File: src/rtl/axi_pkg.sv
// axi_pkg: burst/response codes and channel state types shared by axi_burst_mem
package axi_pkg;
    typedef enum logic [1:0] {FIXED = 2'b00, INCR = 2'b01, WRAP = 2'b10} burst_t;
    localparam logic [1:0] OKAY   = 2'b00;
    localparam logic [1:0] SLVERR = 2'b10;
    typedef enum logic [1:0] {W_IDLE, W_DATA, W_RESP} w_state_t;
    typedef enum logic {R_IDLE, R_DATA} r_state_t;
endpackage

File: src/rtl/axi_burst_addr.sv
// axi_burst_addr: next-beat address and illegal-burst detection for one channel
module axi_burst_addr
    import axi_pkg::*;
#(
    parameter int ADDR_W = 8
) (
    input  logic [ADDR_W-1:0] addr,
    input  logic [7:0]        len,
    input  logic [1:0]        burst,
    output logic [ADDR_W-1:0] nxt,
    output logic              bad
);
    logic              wrap_ok;
    logic [ADDR_W-1:0] m;
    always_comb begin
        wrap_ok = len == 8'd1 || len == 8'd3 || len == 8'd7 || len == 8'd15;
        m       = ADDR_W'(len);
        bad     = burst == 2'b11 || (burst == WRAP && !wrap_ok);
        // illegal bursts fall through to INCR stepping
        nxt     = burst == FIXED ? addr :
                  (burst == WRAP && wrap_ok) ? (addr & ~m) | ((addr + 1'b1) & m) :
                  addr + 1'b1;
    end
endmodule

File: src/rtl/axi_burst_mem.sv
// axi_burst_mem: burst memory slave with concurrent write and read channels
module axi_burst_mem
    import axi_pkg::*;
#(
    parameter int DATA_W = 32,
    parameter int ADDR_W = 8,
    parameter int DEPTH  = 32
) (
    input  logic              aclk,
    input  logic              reset,
    input  logic              awvalid,
    output logic              awready,
    input  logic [ADDR_W-1:0] awaddr,
    input  logic [7:0]        awlen,
    input  logic [1:0]        awburst,
    input  logic              wvalid,
    output logic              wready,
    input  logic [DATA_W-1:0] wdata,
    input  logic              wlast,
    output logic              bvalid,
    input  logic              bready,
    output logic [1:0]        bresp,
    input  logic              arvalid,
    output logic              arready,
    input  logic [ADDR_W-1:0] araddr,
    input  logic [7:0]        arlen,
    input  logic [1:0]        arburst,
    output logic              rvalid,
    input  logic              rready,
    output logic [DATA_W-1:0] rdata,
    output logic [1:0]        rresp,
    output logic              rlast
);
    localparam int IW = DEPTH > 1 ? $clog2(DEPTH) : 1;
    localparam logic [ADDR_W:0] LIM = (ADDR_W + 1)'(DEPTH);

    logic [DATA_W-1:0] mem [DEPTH];
    w_state_t          ws, ws_n;
    r_state_t          rs, rs_n;
    logic [ADDR_W-1:0] waddr, raddr, w_nxt, r_nxt, rb;
    logic [7:0]        wlen, wcnt, rlen, rcnt;
    logic [1:0]        wburst, rburst;
    logic              werr, w_bad, r_bad, w_err_now;
    logic              aw_hs, w_hs, b_hs, ar_hs, r_hs, w_in, rb_in, w_fin;

    // in IDLE the address units see the incoming request so its legality is known at the handshake
    axi_burst_addr #(.ADDR_W(ADDR_W)) u_waddr (
        .addr  (ws == W_IDLE ? awaddr : waddr),
        .len   (ws == W_IDLE ? awlen : wlen),
        .burst (ws == W_IDLE ? awburst : wburst),
        .nxt   (w_nxt),
        .bad   (w_bad)
    );

    axi_burst_addr #(.ADDR_W(ADDR_W)) u_raddr (
        .addr  (rs == R_IDLE ? araddr : raddr),
        .len   (rs == R_IDLE ? arlen : rlen),
        .burst (rs == R_IDLE ? arburst : rburst),
        .nxt   (r_nxt),
        .bad   (r_bad)
    );

    always_comb begin
        aw_hs     = awvalid && awready;
        w_hs      = wvalid && wready;
        b_hs      = bvalid && bready;
        ar_hs     = arvalid && arready;
        r_hs      = rvalid && rready;
        w_fin     = wcnt == wlen;
        w_in      = {1'b0, waddr} < LIM;
        w_err_now = werr || !w_in || (wlast != w_fin);
        rb        = ar_hs ? araddr : r_nxt;
        rb_in     = {1'b0, rb} < LIM;
        ws_n      = aw_hs ? W_DATA : (w_hs && w_fin) ? W_RESP : b_hs ? W_IDLE : ws;
        rs_n      = ar_hs ? R_DATA : (r_hs && rlast) ? R_IDLE : rs;
    end

    always_ff @(posedge aclk) begin
        if (!reset) begin
            ws      <= W_IDLE;
            awready <= 1'b0;
            wready  <= 1'b0;
            bvalid  <= 1'b0;
            bresp   <= OKAY;
        end else begin
            ws      <= ws_n;
            awready <= ws_n == W_IDLE;
            wready  <= ws_n == W_DATA;
            bvalid  <= ws_n == W_RESP;
            if (aw_hs) begin
                waddr  <= awaddr;
                wlen   <= awlen;
                wburst <= awburst;
                wcnt   <= '0;
                werr   <= w_bad;
            end
            if (w_hs) begin
                waddr <= w_nxt;
                wcnt  <= wcnt + 8'd1;
                werr  <= w_err_now;
                if (w_fin) bresp <= w_err_now ? SLVERR : OKAY;
            end
        end
    end

    always_ff @(posedge aclk) begin
        if (reset && w_hs && w_in) mem[waddr[IW-1:0]] <= wdata;
    end

    // rdata is sampled from mem at the edge, so a same-cycle write is seen only by later beats
    always_ff @(posedge aclk) begin
        if (!reset) begin
            rs      <= R_IDLE;
            arready <= 1'b0;
            rvalid  <= 1'b0;
            rdata   <= '0;
            rresp   <= OKAY;
            rlast   <= 1'b0;
        end else begin
            rs      <= rs_n;
            arready <= rs_n == R_IDLE;
            rvalid  <= rs_n == R_DATA;
            if (ar_hs) begin
                rlen   <= arlen;
                rburst <= arburst;
            end
            if (ar_hs || (r_hs && !rlast)) begin
                raddr <= rb;
                rdata <= rb_in ? mem[rb[IW-1:0]] : '0;
                rresp <= (!rb_in || r_bad) ? SLVERR : OKAY;
                rlast <= ar_hs ? arlen == 8'd0 : rcnt + 8'd1 == rlen;
                rcnt  <= ar_hs ? 8'd0 : rcnt + 8'd1;
            end
        end
    end
endmodule

File: config.mk
export PLATFORM = ihp-sg13g2
export DESIGN_NAME = axi_burst_mem
export DESIGN_NICKNAME = d
export VERILOG_FILES = /design/src/rtl/axi_pkg.sv /design/src/rtl/axi_burst_addr.sv /design/src/rtl/axi_burst_mem.sv
export SDC_FILE = /design/constraint.sdc
export NUM_CORES = 1
export LEC_CHECK = 0
export BUFFER_PORTS_ARGS = -buffer_cell sg13g2_buf_2
export CAP_MARGIN = 0
export CORE_MARGIN = 20
export CORE_UTILIZATION = 55
export CTS_CLUSTER_DIAMETER = 60
export DETAILED_ROUTE_END_ITERATION = 12
export GPL_TIMING_DRIVEN = 0
export PLACE_DENSITY_LB_ADDON = 0.05
export REMOVE_ABC_BUFFERS = 1
export SLEW_MARGIN = 20
export SYNTH_ARGS = -nofsm -noshare
export SYNTH_HDL_FRONTEND = slang
export SYNTH_HIERARCHICAL = 1
export SYNTH_SLANG_ARGS = --single-unit
File: constraint.sdc
create_clock -name aclk -period 3.7 [get_ports aclk]
set_input_delay 0 -clock aclk [delete_from_list [all_inputs] [get_ports aclk]]
set_output_delay 0 -clock aclk [all_outputs]
set_load 0.02 [all_outputs]
After elaboration in Yosys (flattened, before gate mapping)
Memories as Yosys holds them, arrays and structs flattened. Cells that the tools add are included.

Add/sub/neg operators: 4. Equal/unequal tests: 17. Reductions and logical operators: 42. Bitwise operators: 9. Magnitude comparators: 2. Muxes and demuxes: 28.

Operators by type and width (number): $mux W8 (13); $add A8 B1 Y8 const B (4); $and A8 B8 Y8 (4); $mux W32 (1); $eq A8 B1 Y1 const B (2); $eq A8 B2 Y1 const B (2); $eq A8 B3 Y1 const B (2); $eq A8 B4 Y1 const B (2); $eq A8 B8 Y1 (2); $lt A8 B6 Y1 const B (2); $not A8 Y8 (2); $or A8 B8 Y8 (2); $logic_and A1 B1 Y1 (14); $mux W2 (7); $logic_or A1 B1 Y1 (12); $eq A2 B2 Y1 const B (5); $reduce_and A2 Y1 (5); $logic_not A2 Y1 (4); $logic_not A8 Y1 (1); $mux W1 (7); $logic_not A1 Y1 (5); $eq A2 B1 Y1 const B (1); $reduce_bool A2 Y1 (1); $ne A1 B1 Y1 (1); $not A1 Y1 (1).

Bits of input ports: 76. Memories: 1. Bits in writable memories: 1024. Register bits: 97. Output and inout port bits: 42.

Memories: mem (depth 32, width 32, rd ports 1, clocked after Yosys merged registers in 0, wr ports 1, line axi_burst_mem.sv:37) `logic [DATA_W-1:0] mem [DEPTH];`.

Depth between registers and ports, before layout
Gate-level depths: netlist of the first run.

Word-level depth: 13. Mapped depth: 19. Gate-level depth less buffers: 13.

Cells and area by module
Netlist of the first run, hierarchy kept.

Modules (own cells, without submodules): axi_burst_mem (cells each 4335, seq. area each 54818.5 sq um, area an instance 99981.4 sq um, times used 1); axi_burst_addr (cells each 41, seq. area each 0.0 sq um, area an instance 460.9 sq um, times used 2).

Worst setup path after synthesis of the first run
OpenSTA, ideal clock, no wires.

Path kind: register to register. From: register rs. To: register rdata[21]. Cell stages (with the launch flop): 19. Slack: 1.261 ns. Arrival: 2.320 ns. Clock period less this slack: 2.439 ns. Setup time: 0.119 ns. Path buffers: 7. Required time: 3.581 ns. Cells stage by stage: dfrbpq_1 buf_8 buf_1 mux2_1 buf_8 o21ai_1 inv_1 o21ai_1 xnor2_1 buf_4 inv_1 mux2_1 buf_8 buf_16 buf_16 mux4_1 a221oi_1 o21ai_1 a21o_1.

Longest elaborated chain between the ends: 11. Elaborated cells between the ends (all ways): 27. Classes of those cells: add/sub: 1; order compare: 1; eq/ne: 5; mux: 7; bitwise: 4; reduce/logical: 8; memory: 1.

Ends and longest elaborated chain: start, declared (line axi_burst_mem.sv:39) `r_state_t rs, rs_n;`; start signal, assigned (line axi_burst_mem.sv:120) `rs <= rs_n;`; branches (longest 7 deep; another with $add A8 B1 Y8); $mux W8 * (line axi_burst_addr.sv:20) `nxt = burst == FIXED ? addr :`; named net r_nxt[1] (line axi_burst_mem.sv:40) `logic [ADDR_W-1:0] waddr, raddr, w_nxt, r_nxt, rb;`; $mux W8 * (line axi_burst_mem.sv:72) `rb = ar_hs ? araddr : r_nxt;`; $mem_v2 Z32 W32 or $lt A8 B6 Y1 (tied branches); $mux W32 * (line axi_burst_mem.sv:129) `rdata <= rb_in ? mem[rb[IW-1:0]] : '0;`; end signal, assigned (line axi_burst_mem.sv:129); end, declared (line axi_burst_mem.sv:30) `output logic [DATA_W-1:0] rdata,`.

Mark *: on every way through the listed nets, which the timed path passes. A chain may end at the register's enable or synchronous reset.

Worst setup path after layout of the first run
From: register rs. To: register rdata[2].

The elaborated chain is that of the path after synthesis.

==> impl_summary.log, run 1 <==
INFO  metric status = complete, but fails checks
INFO  metric violations = fanout limit
INFO  metric synth.distinct_cells = 41
INFO  metric die_height = 468 um
INFO  metric proportion_of_synthesized_chip_area_in_sequential_cells = 54.3%
INFO  metric ctsRootBufferMaster = sg13g2_buf_16
INFO  metric worst_hold_depth = 3
INFO  metric routed_wl = 252000 um
INFO  metric htree_num_levels = 5
INFO  metric number_of_max_fanout_violations_in_the_final_report = 1
INFO  metric initial_core_util = 55.7%
INFO  metric crit-reg2reg-capture = rdata[2]$_SDFFE_PN0P_
INFO  metric netlist.top_cell.by_area = sg13g2_dfrbpq_1
INFO  metric final_max_slew_viol_count = 0
INFO  metric setup.reg_to_reg.worst_slack = 160 ps
INFO  metric stdcell_count = 6077
INFO  metric timing.slew.headroom = 64.6%
INFO  metric yosys.area.top_type_share = 54.3%
INFO  metric tapcell.inserted = 0
INFO  metric antenna_found_initial = 8
INFO  metric dp_cells = 5736
INFO  metric ir_drop_worst_case_vdd = 5.76 mV
INFO  metric cts.clk_slew.worst_paths = 20 ps
INFO  metric holdWs = 146 ps
INFO  metric clk_latency = 420 ps
INFO  metric rr_startpoint = rs$_SDFF_PN0_
INFO  metric tightestPinTransition = 887 ps
INFO  metric floorplan.io_pins = 118
INFO  metric routed_via_density = 6.31
INFO  metric floorplan.die.width = 468 um
INFO  metric track_usage = 14.5%
INFO  metric finalSetupViolations = 0
INFO  metric clock_tree_from_tritoncts = built
INFO  metric worstHoldEndpoint = wlen[6]$_DFFE_PP_
INFO  metric worstPathRequired = 3980 ps
INFO  metric vias = 38300
INFO  metric most_used_cells_in_the_layout_excluding_fill_and_tap_cells = sg13g2_mux2_1, sg13g2_dfrbpq_1, sg13g2_tiehi
INFO  metric die_area = 219000 um^2
INFO  metric cells_after_synth = 4417
INFO  metric achievable-frequency = 283 MHz
INFO  metric grt-ovfl-total = 0
INFO  metric timing.final.crit_share = 95.6%
INFO  metric dp.final_hpwl = 185000 um
INFO  metric power.density_cell_area = 285 nW/um^2
INFO  metric ff2ff_path_depth = 15
INFO  metric core.rowCount = 112
INFO  metric post-route-min-period = 3540 ps
INFO  metric synth.top_cells.by_area = sg13g2_dfrbpq_1, sg13g2_mux2_1, sg13g2_buf_8, sg13g2_mux4_1, sg13g2_nand2_1
INFO  metric initialDrtViolationCount = 2805
INFO  metric leakagePower = 4740 nW
INFO  metric layout_commonest_cell = sg13g2_mux2_1
INFO  metric clock_sink_count = 1119
INFO  metric drc_errors = 0
INFO  metric grt_pass1_vias = 38500
INFO  metric rsz0062_at_grt = false
INFO  metric critPathCaptureType = register
INFO  metric worst_hold_path_class = input port to register
INFO  metric maxCapViolCount = 0
INFO  metric worst-setup-path-type = register to register
INFO  metric nets = 6093
INFO  metric netlist_area = 101000 um^2
INFO  metric layout-drive-gt1-share = 7.47%
INFO  metric hold_violations = 0
INFO  metric port-buffer-count = 115
INFO  metric drt-pass1-iter-count = 5
INFO  metric clock-skew-final = 9.79 ps
INFO  metric ant_nets = 0
INFO  metric clock_path_buffers = 4
INFO  metric post_synth.cell_area_avg = 22.8 um^2
INFO  metric grt_start_max_net_pins = 17
INFO  metric grt_pass1_wl = 349000 um
INFO  metric critical_path_peak_fanout = 8
INFO  metric routed_wire_length_per_instance = 41.5 um
INFO  metric gp_routability_congestion = 0.491
INFO  metric ys.warnings.count = 5
INFO  metric hp-start = awlen[6]
INFO  metric critical_path_source_type = register
INFO  metric cts_made_buffers = 202
INFO  metric core_area = 181000 um^2
INFO  metric cp_data_arrival_time = 3820 ps
INFO  metric ys_seq_elements = 1119
INFO  metric syn2layout_area_growth = 17.5%
-- area by class of cell --
class                   count  area [um^2]
fillers                  8229        62700
flip-flops and latches   1119        54800
multi-input cells        2721        38500
clock buffers             224         9830
tie cells                1121         8140
repair buffers            784         6710
inverters                  68          370
clock inverters            38          247
diodes                      2         10.9
-- logic make-up after synthesis --
family / share of synthesized area [%]
mux: 24.9
buf+inv: 7.55
xor+xnor: 0.432
simple gates: 9.01
other cells: 0.0144
flops: 54.3
compound gates: 3.74
-- Yosys cell counts, drive strengths merged --
library cell / instances
nor4: 5
inv: 68
a21oi: 71
nand3b: 13
xor2: 8
or4: 8
nor2: 165
mux2: 1199
nor3: 42
tiehi: 1
o21ai: 113
nand3: 204
tielo: 1
nand2b: 31
and2: 59
a21o: 34
buf: 507
mux4: 89
a221oi: 92
or2: 15
and4: 15
nor2b: 18
nand2: 416
a22oi: 30
and3: 7
xnor2: 22
or3: 3
nand4: 62
dfrbpq: 1119
-- repair_timing --
item                                   CTS  global route
endpoints found under the hold margin  273             0
cloned                                   0             0
pin swaps                                1             3
resized for setup                       29            34
setup buffers                            1             6
hold buffers                            73             0
setup endpoints to repair               31            30
-- layer usage --
| layer | routed length, um | vias up | global-route usage (%) |
|---|---|---|---|
| Metal4 | 11900 | 47 | 0.880 |
| Metal2 | 121000 | 18400 | 33.1 |
| Metal1 | - | 18700 | - |
| Metal5 | 763 | - | 0.109 |
| Metal3 | 119000 | 1178 | 24.7 |
-- worst max-delay path by stage --
stage                  startpoint                endpoint  slack, ps
floorplan           rs$_SDFF_PN0_  rdata[10]$_SDFFE_PN0P_      -2760
global placement    rs$_SDFF_PN0_  rdata[24]$_SDFFE_PN0P_      -9440
detailed placement  rs$_SDFF_PN0_  rdata[24]$_SDFFE_PN0P_       -480
CTS                 rs$_SDFF_PN0_  rdata[16]$_SDFFE_PN0P_          3
global route        rs$_SDFF_PN0_   rdata[1]$_SDFFE_PN0P_          3
finish              rs$_SDFF_PN0_   rdata[2]$_SDFFE_PN0P_        160
-- worst max-delay path, stage by stage (launching register included) --
cell and delay, ps:
sg13g2_dfrbpq_1 170, sg13g2_buf_1 150, sg13g2_buf_2 180, sg13g2_mux2_1 190, sg13g2_nor4_2 250, sg13g2_nand3b_1 150
sg13g2_o21ai_1 140, sg13g2_xnor2_1 190, sg13g2_buf_2 190, sg13g2_a21o_2 210, sg13g2_buf_1 240, sg13g2_buf_1 360
sg13g2_buf_1 350, sg13g2_mux4_1 330, sg13g2_a221oi_1 160, sg13g2_a221oi_1 130
-- where the power goes --
group,switching (W),internal [W]
clock network,0.00409,0.00855
logic,0.00220,0.00157
registers,0.000226,0.0172
total,0.00652,0.0273
-- state kept, by name (all words and copies together) (netlist names), 2 cells and up --
name / count
rdata: 32
wburst: 2
rburst: 2
rlen: 8
wcnt: 8
ws: 2
wlen: 8
raddr: 8
rcnt: 8
waddr: 8
mem: 1024
-- metrics by stage --
step / power (W) / TNS [ps] / util (%) / cell area, um^2 / setup WS (ps)
floorplan: 0.0204 / -79280 / - / 102000 / -2760
global placement: 0.0222 / -580690 / 56.7 / 103000 / -9440
detailed placement: 0.0212 / -5930 / 59.1 / 107000 / -476
CTS: 0.0337 / 0 / 65.3 / 118000 / 2.91
global route: 0.0346 / 0 / 65.4 / 119000 / 3.34
finish: 0.0339 / 0 / 65.4 / 119000 / 164
(Power assumes the default switching activity.)
==> inputs of run 2 (changes only) <==
--- a/config.mk
+++ b/config.mk
@@ -7,6 +7,7 @@
 export LEC_CHECK = 0
 export BUFFER_PORTS_ARGS = -buffer_cell sg13g2_buf_2
 export CAP_MARGIN = 0
+export CORE_ASPECT_RATIO = 1.5
 export CORE_MARGIN = 20
 export CORE_UTILIZATION = 55
 export CTS_CLUSTER_DIAMETER = 60
==> run 2 against run 1 <==
Wire length fell by 2.2%. Clock power barely moved. The flow still finishes with violations (fanout limit). Critical endpoint is now rdata[13]$_SDFFE_PN0P_. Count of clock-buffer cells in the layout fell by 12. Non-clock buffer count rose by 1. Largest power group unchanged. Via count fell by 0.47%. Critical path depth did not move. Utilization fell by 0.62 points. Cell area fell by 0.39%. Final cell count fell by 0.66%.
==> impl_summary.log, run 2 (same netlist as run 1, synthesis figures left out) <==
INFO  metric routed_wl = 246000 um (-2.2%)
INFO  metric power.density_cell_area = 283 nW/um^2 (-0.72%)
INFO  metric ff2ff_path_depth = 15 (unchanged)
INFO  metric hold_violations = 0 (unchanged)
INFO  metric floorplan.die.width = 390 um (-17%)
INFO  metric timing.final.crit_share = 95.3% (-0.30 points)
INFO  metric syn2layout_area_growth = 17.1%
INFO  metric gp_routability_congestion = 0.509 (+3.7%)
INFO  metric die_area = 220000 um^2 (+0.32%)
INFO  metric initialDrtViolationCount = 2541 (-9.4%)
INFO  metric power.share.sequential = 52.1% (+0.6 points)
INFO  metric drt-pass1-iter-count = 5 (unchanged)
INFO  metric grt-ovfl-total = 0 (unchanged)
INFO  metric antenna_found_initial = 5 (-3)
INFO  metric rr_startpoint = rs$_SDFF_PN0_
INFO  metric achievable-frequency = 284 MHz (+0.32%)
INFO  metric core_area = 182000 um^2 (+0.56%)
INFO  metric clock_sink_count = 1119 (unchanged)
INFO  metric grt_pass1_vias = 38500 (-0.15%)
INFO  metric worstPathRequired = 4010 ps (+30 ps)
INFO  metric worst_hold_path_class = input port to register
INFO  metric core_utilization_of_the_finished_layout = 64.8% (-0.62 points)
INFO  metric grt_start_max_net_pins = 17 (unchanged)
INFO  metric timing.slew.headroom = 65.8% (+1.2 points)
INFO  metric floorplan.io_pins = 118 (unchanged)
INFO  metric clk_pwr_share = 36.7% (-0.6 points)
INFO  metric critical_path_peak_fanout = 8 (unchanged)
INFO  metric post-route-min-period = 3520 ps (-11.2 ps)
INFO  metric maxCapViolCount = 0 (unchanged)
INFO  metric routed_via_density = 6.32 (+0.18%)
INFO  metric routed_wire_length_per_instance = 40.8 um (-1.5%)
INFO  metric ant_nets = 0 (unchanged)
INFO  metric nets = 6085 (-0.13%)
INFO  metric swShare = 19.1% (-0.16 points)
INFO  metric track_usage = 14.3% (-0.21 points)
INFO  metric leakagePower = 4800 nW (+1.4%)
INFO  metric dp.final_hpwl = 185000 um (+0.12%)
INFO  metric cts.clk_slew.worst_paths = 20 ps (about the same)
INFO  metric layout-drive-gt1-share = 6.75% (-0.73 points)
INFO  metric violations = fanout limit
INFO  metric core.rowCount = 138 (+23%)
INFO  metric grt_pass1_wl = 346000 um (-1.1%)
INFO  metric drc_errors = 0 (unchanged)
INFO  metric cp_data_arrival_time = 3830 ps (about the same)
INFO  metric final_max_slew_viol_count = 0 (unchanged)
INFO  metric critical_path_source_type = register
INFO  metric tapcell.inserted = 0 (unchanged)
INFO  metric critPathCaptureType = register
INFO  metric clock-skew-final = 21.3 ps (+11.5 ps)
INFO  metric die_height = 565 um (+21%)
INFO  metric cellInternalPower = 0.0271 W (-0.91%)
INFO  metric layout_commonest_cell = sg13g2_mux2_1
INFO  metric power.share.combinational = 11.2% (about the same)
INFO  metric rsz0062_at_grt = false
INFO  metric most_used_cells_in_the_layout_excluding_fill_and_tap_cells = sg13g2_mux2_1, sg13g2_tiehi, sg13g2_dfrbpq_1
INFO  metric tns_setup = 0 ps (unchanged)
INFO  metric crit-reg2reg-capture = rdata[13]$_SDFFE_PN0P_
INFO  metric tightestPinTransition = 858 ps (-28.9 ps)
INFO  metric finalSetupViolations = 0 (unchanged)
INFO  metric worst-setup-path-type = register to register
INFO  metric clock_tree_from_tritoncts = built
INFO  metric htree_num_levels = 5 (unchanged)
INFO  metric switching_pwr = 0.00639 W (-1.9%)
INFO  metric largest_register_ff_count = 1024 (unchanged)
INFO  metric port-buffer-count = 115 (unchanged)
INFO  metric hp-start = wvalid
INFO  metric worstHoldEndpoint = wcnt[1]$_SDFFCE_PN0P_
INFO  metric cts_made_buffers = 193 (-4.5%)
INFO  metric vias = 38100 (-0.47%)
INFO  metric ctsRootBufferMaster = sg13g2_buf_16
INFO  metric clk_latency = 430 ps (about the same)
INFO  metric setup.reg_to_reg.worst_slack = 180 ps (about the same)
INFO  metric number_of_max_fanout_violations_in_the_final_report = 1 (unchanged)
INFO  metric status = complete, but fails checks
INFO  metric clock_path_buffers = 4 (unchanged)
INFO  metric worst_hold_depth = 5 (+2)
INFO  metric initial_core_util = 55.4% (-0.31 points)
INFO  metric ir_drop_worst_case_vdd = 10.7 mV (+86%)
[run 2: changes by cell type in the layout (fill, tap and decap cells not counted), moves of 3 or more]
cell and delta:
sg13g2_buf_1 +14, sg13g2_buf_2 -16, sg13g2_buf_4 +3, sg13g2_buf_8 -16, sg13g2_inv_1 -16, sg13g2_inv_2 -14
sg13g2_nor2_1 +3, sg13g2_nor2_2 -3
[run 2: final cells by class]
class	instances	area, um^2
Timing Repair Buffer	785	6690
Inverter	68	370
Multi-Input combinational cell	2721	38500
Clock buffer	212	9590
Fill cell	8408	64100
Antenna cell	4	21.8
Sequential cell	1119	54800
Tie cell	1121	8140
Clock inverter	7	47.2
[run 2: worst max path at each step]
stage / start / end / slack [ps] / depth (start not counted)
2_1_floorplan: rs$_SDFF_PN0_ / rdata[10]$_SDFFE_PN0P_ / -2760 / 11
3_3_place_gp: rs$_SDFF_PN0_ / rdata[19]$_SDFFE_PN0P_ / -9700 / 11
3_5_place_dp: rs$_SDFF_PN0_ / rdata[19]$_SDFFE_PN0P_ / -660 / 18
4_1_cts: rs$_SDFF_PN0_ / rdata[0]$_SDFFE_PN0P_ / 2 / 18
5_1_grt: rs$_SDFF_PN0_ / rdata[27]$_SDFFE_PN0P_ / 50 / 17
6_report: rs$_SDFF_PN0_ / rdata[13]$_SDFFE_PN0P_ / 180 / 15
[run 2: repair_timing]
| action | CTS | global route |
|---|---|---|
| resized for setup | 27 | 24 |
| hold buffers | 75 | 0 |
| endpoints found under the hold margin | 339 | 0 |
| pin swaps | 5 | 5 |
| endpoints found under the setup margin | 31 | 25 |
| setup buffers | 3 | 0 |
[run 2: per-layer routing]
layer	GRT usage, %	vias to the layer above	share of wire (%)	routed length, um
Metal4	0.742	18	4.4	10900
Metal5	0.0952	-	0.23	566
Metal2	34.6	18300	51	125000
Metal3	22.9	1109	44	110000
Metal1	-	18700	-	-
[run 2: per-stage QoR]
step	instances	total power, W	instance area [um^2]	setup slack, ps	hold slack (ps)
floorplan	5029	0.0204	102000	-2760	68.9
global placement	5144	0.0222	103000	-9700	199
detailed placement	5739	0.0212	107000	-664	202
CTS	6035	0.0334	118000	1.65	2.55
global route	6033	0.0342	118000	50.6	2.10
finish	6037	0.0335	118000	175	85.3
[run 2: critical path, cell delays in order, from the launching register on]
cell	delay, ps
sg13g2_dfrbpq_2	240
sg13g2_buf_1	170
sg13g2_mux2_1	180
sg13g2_buf_1	180
sg13g2_o21ai_1	130
sg13g2_buf_1	100
sg13g2_or3_1	140
sg13g2_a21oi_1	90
sg13g2_xnor2_1	220
sg13g2_buf_1	220
sg13g2_a21o_1	260
sg13g2_buf_1	420
sg13g2_buf_1	340
sg13g2_nor2_1	150
sg13g2_a221oi_1	360
sg13g2_a21o_1	200
[run 2: power groups by stage]
stage / sequential (W) / clock, W / combinational (W)
after floorplan: 0.0175 / 0 / 0.00283
after global placement: 0.0176 / 0 / 0.00463
after detailed placement: 0.0176 / 0 / 0.00361
after CTS: 0.0174 / 0.0123 / 0.00369
after global routing: 0.0175 / 0.0127 / 0.00402
final: 0.0174 / 0.0123 / 0.00374
==> inputs of run 3 (changes only) <==
--- a/config.mk
+++ b/config.mk
@@ -5,13 +5,12 @@
 export SDC_FILE = /design/constraint.sdc
 export NUM_CORES = 1
 export LEC_CHECK = 0
-export BUFFER_PORTS_ARGS = -buffer_cell sg13g2_buf_2
 export CAP_MARGIN = 0
 export CORE_ASPECT_RATIO = 1.5
 export CORE_MARGIN = 20
-export CORE_UTILIZATION = 55
-export CTS_CLUSTER_DIAMETER = 60
+export CORE_UTILIZATION = 45
 export DETAILED_ROUTE_END_ITERATION = 12
+export DONT_BUFFER_PORTS = 1
 export GPL_TIMING_DRIVEN = 0
 export PLACE_DENSITY_LB_ADDON = 0.05
 export REMOVE_ABC_BUFFERS = 1
==> run 3 against run 2 <==
The run still ends with fanout limit unresolved. Register-to-register slack improved by 60 ps. Setup slack gained 65 ps. Clock power is 3% lower. Global-route usage decreased by 1.8 points. Sequential power hardly changed. Worst hold slack better by 10 ps. Combinational power up 2%. Die area up 20%. Critical path depth decreased by 2.
==> impl_summary.log, run 3 (same netlist as run 1, synthesis figures left out) <==
INFO  metric status = complete, but fails checks
INFO  metric violations = fanout limit
INFO  metric routed_via_density = 6.27 (-0.78%)
INFO  metric final_cell_area = 117000 um^2 (-0.93%)
INFO  metric nets = 5988 (-1.6%)
INFO  metric vias = 37200 (-2.5%)
INFO  metric metal3_length = 123000 um (+12%)
INFO  metric floorplan.die.width = 427 um (+9.5%)
INFO  metric initial_core_util = 45.5% (-9.9 points)
INFO  metric clock-skew-final = 24.8 ps (+3.53 ps)
INFO  metric final_max_slew_viol_count = 0 (unchanged)
INFO  metric critical_path_peak_fanout = 8 (unchanged)
INFO  metric worstPathRequired = 4010 ps (about the same)
INFO  metric achievable-frequency = 289 MHz (+1.9%)
INFO  metric hold_violations = 0 (unchanged)
INFO  metric syn2layout_area_growth = 16.0%
INFO  metric gp_routability_congestion = 0.482 (-5.3%)
INFO  metric critPathCaptureType = register
INFO  metric clock_tree_from_tritoncts = built
INFO  metric routed_wl = 265000 um (+7.6%)
INFO  metric ant_nets = 0 (unchanged)
INFO  metric timing.slew.headroom = 67.2% (+1.4 points)
INFO  metric core.rowCount = 152 (+10%)
INFO  metric cp_data_arrival_time = 3770 ps (-60 ps)
INFO  metric ir_drop_worst_case_vdd = 6.15 mV (-43%)
INFO  metric cts_made_buffers = 189 (-2.1%)
INFO  metric clock_path_buffers = 4 (unchanged)
INFO  metric grt_start_max_net_pins = 33 (+16)
INFO  metric timing.final.crit_share = 93.5% (-1.8 points)
INFO  metric drc_errors = 0 (unchanged)
INFO  metric core_area = 222000 um^2 (+22%)
INFO  metric rsz0062_at_grt = false
INFO  metric number_of_max_fanout_violations_in_the_final_report = 2 (+1)
INFO  metric port-buffer-count = 0 (-100%)
INFO  metric die_area = 264000 um^2 (+20%)
INFO  metric floorplan.io_pins = 118 (unchanged)
INFO  metric tightestPinTransition = 823 ps (-35.5 ps)
INFO  metric clock_sink_count = 1119 (unchanged)
INFO  metric grt_pass1_wl = 355000 um (+2.7%)
INFO  metric cts.clk_slew.worst_paths = 30 ps (about the same)
INFO  metric total_power = 0.0332 W (-0.83%)
INFO  metric routed_wire_length_per_instance = 44.7 um (+9.5%)
INFO  metric dp.final_hpwl = 189000 um (+1.8%)
INFO  metric tns_setup = 0 ps (unchanged)
INFO  metric worst_setup_slack_before_clock_tree_synthesis = -783 ps (-120 ps)
INFO  metric filler_cell_count = 11800 (+40%)
INFO  metric clk_latency = 430 ps (about the same)
INFO  metric htree_num_levels = 5 (unchanged)
INFO  metric grt_pass1_vias = 37300 (-3.1%)
INFO  metric drt-pass1-iter-count = 5 (unchanged)
INFO  metric worst-setup-path-type = register to register
INFO  metric finalSetupViolations = 0 (unchanged)
INFO  metric ctsRootBufferMaster = sg13g2_buf_16
INFO  metric layout-drive-gt1-share = 4.88% (-1.9 points)
INFO  metric maxCapViolCount = 0 (unchanged)
INFO  metric die_height = 620 um (+9.8%)
INFO  metric grt-ovfl-total = 0 (unchanged)
INFO  metric leakagePower = 7300 nW (+52%)
INFO  metric most_used_cells_in_the_layout_excluding_fill_and_tap_cells = sg13g2_mux2_1, sg13g2_tiehi, sg13g2_dfrbpq_1
INFO  metric power.density_cell_area = 284 nW/um^2 (about the same)
INFO  metric track_usage = 12.4% (-1.8 points)
INFO  metric place_area = 105000 um^2 (-2.1%)
INFO  metric routed-wl-metal4 = 6770 um (-38%)
INFO  metric tapcell.inserted = 0 (unchanged)
INFO  metric largest_register_ff_count = 1024 (unchanged)
INFO  metric critical_path_source_type = register
INFO  metric worst_hold_path_class = input port to register
INFO  metric wirelength_metal2 = 135000 um (+7.8%)
INFO  metric initialDrtViolationCount = 2330 (-8.3%)
INFO  metric layout_commonest_cell = sg13g2_mux2_1
INFO  metric final_critical_path_setup_slack = 240 ps (+64.8 ps)
INFO  metric antenna_found_initial = 18 (+13)
INFO  metric post-route-min-period = 3460 ps (-64.8 ps)
[run 3: power breakdown]
| group | internal, W | switching, W | total [W] |
|---|---|---|---|
| Clock | 0.00791 | 0.00401 | 0.0119 |
| Combinational | 0.00159 | 0.00224 | 0.00383 |
| Sequential | 0.0172 | 0.000241 | 0.0175 |
| Total | 0.0267 | 0.00649 | 0.0332 |
[run 3: critical path, cell delays in order (launching register included)]
cell	delay, ps
sg13g2_dfrbpq_2	230
sg13g2_buf_4	150
sg13g2_mux2_1	170
sg13g2_nor4_2	130
sg13g2_buf_2	130
sg13g2_and4_2	240
sg13g2_a21oi_1	100
sg13g2_xnor2_1	150
sg13g2_a21o_1	270
sg13g2_buf_1	420
sg13g2_buf_1	330
sg13g2_nor2_1	580
sg13g2_a221oi_1	240
sg13g2_a21o_1	160
[run 3: final cells by class]
| class | count | area [um^2] | share of cell area, % |
|---|---|---|---|
| Multi-Input combinational cell | 2721 | 38500 | 32.9 |
| Inverter | 68 | 370 | 0.316 |
| Antenna cell | 10 | 54.4 | 0.0465 |
| Clock inverter | 1 | 5.44 | 0.00465 |
| Tie cell | 1121 | 8140 | 6.95 |
| Sequential cell | 1119 | 54800 | 46.8 |
| Clock buffer | 201 | 9120 | 7.79 |
| Timing Repair Buffer | 692 | 6070 | 5.19 |
[run 3: what timing repair did]
item / in CTS / in global routing
hold buffers: 97 / 0
setup endpoints to repair: 32 / 28
setup buffers: 4 / 2
gates resized for setup: 53 / 13
pin swaps: 8 / 3
hold endpoints to repair: 1086 / 0
[run 3: worst paths after layout]
kind                      start                      to  slack (ps)  depth (start not counted)
min reg2reg  waddr[5]$_DFFE_PP_      waddr[5]$_DFFE_PP_         300                          2
max reg2reg       rs$_SDFF_PN0_  rdata[12]$_SDFFE_PN0P_         240                         13
min                   araddr[1]  rdata[22]$_SDFFE_PN0P_         100                          5
max               rs$_SDFF_PN0_  rdata[12]$_SDFFE_PN0P_         240                         13
[run 3: through the flow]
step | util, % | hold slack, ps | cells
after detailed placement | 47.2 | 98.5 | 5454
after CTS | 52.1 | 0.508 | 5753
final | 52.7 | 95.7 | 5933
after global routing | 52.7 | 4.17 | 5923
after floorplan | - | 68.9 | 5029
after global placement | 45.8 | 83.0 | 5029
[run 3: routing by layer]
layer	vias to the layer above	part of all wire, %	GRT usage [%]
Metal5	-	0.043	0
Metal4	14	2.6	0.204
Metal3	692	46	21.0
Metal2	18000	51	29.3
Metal1	18500	-	-
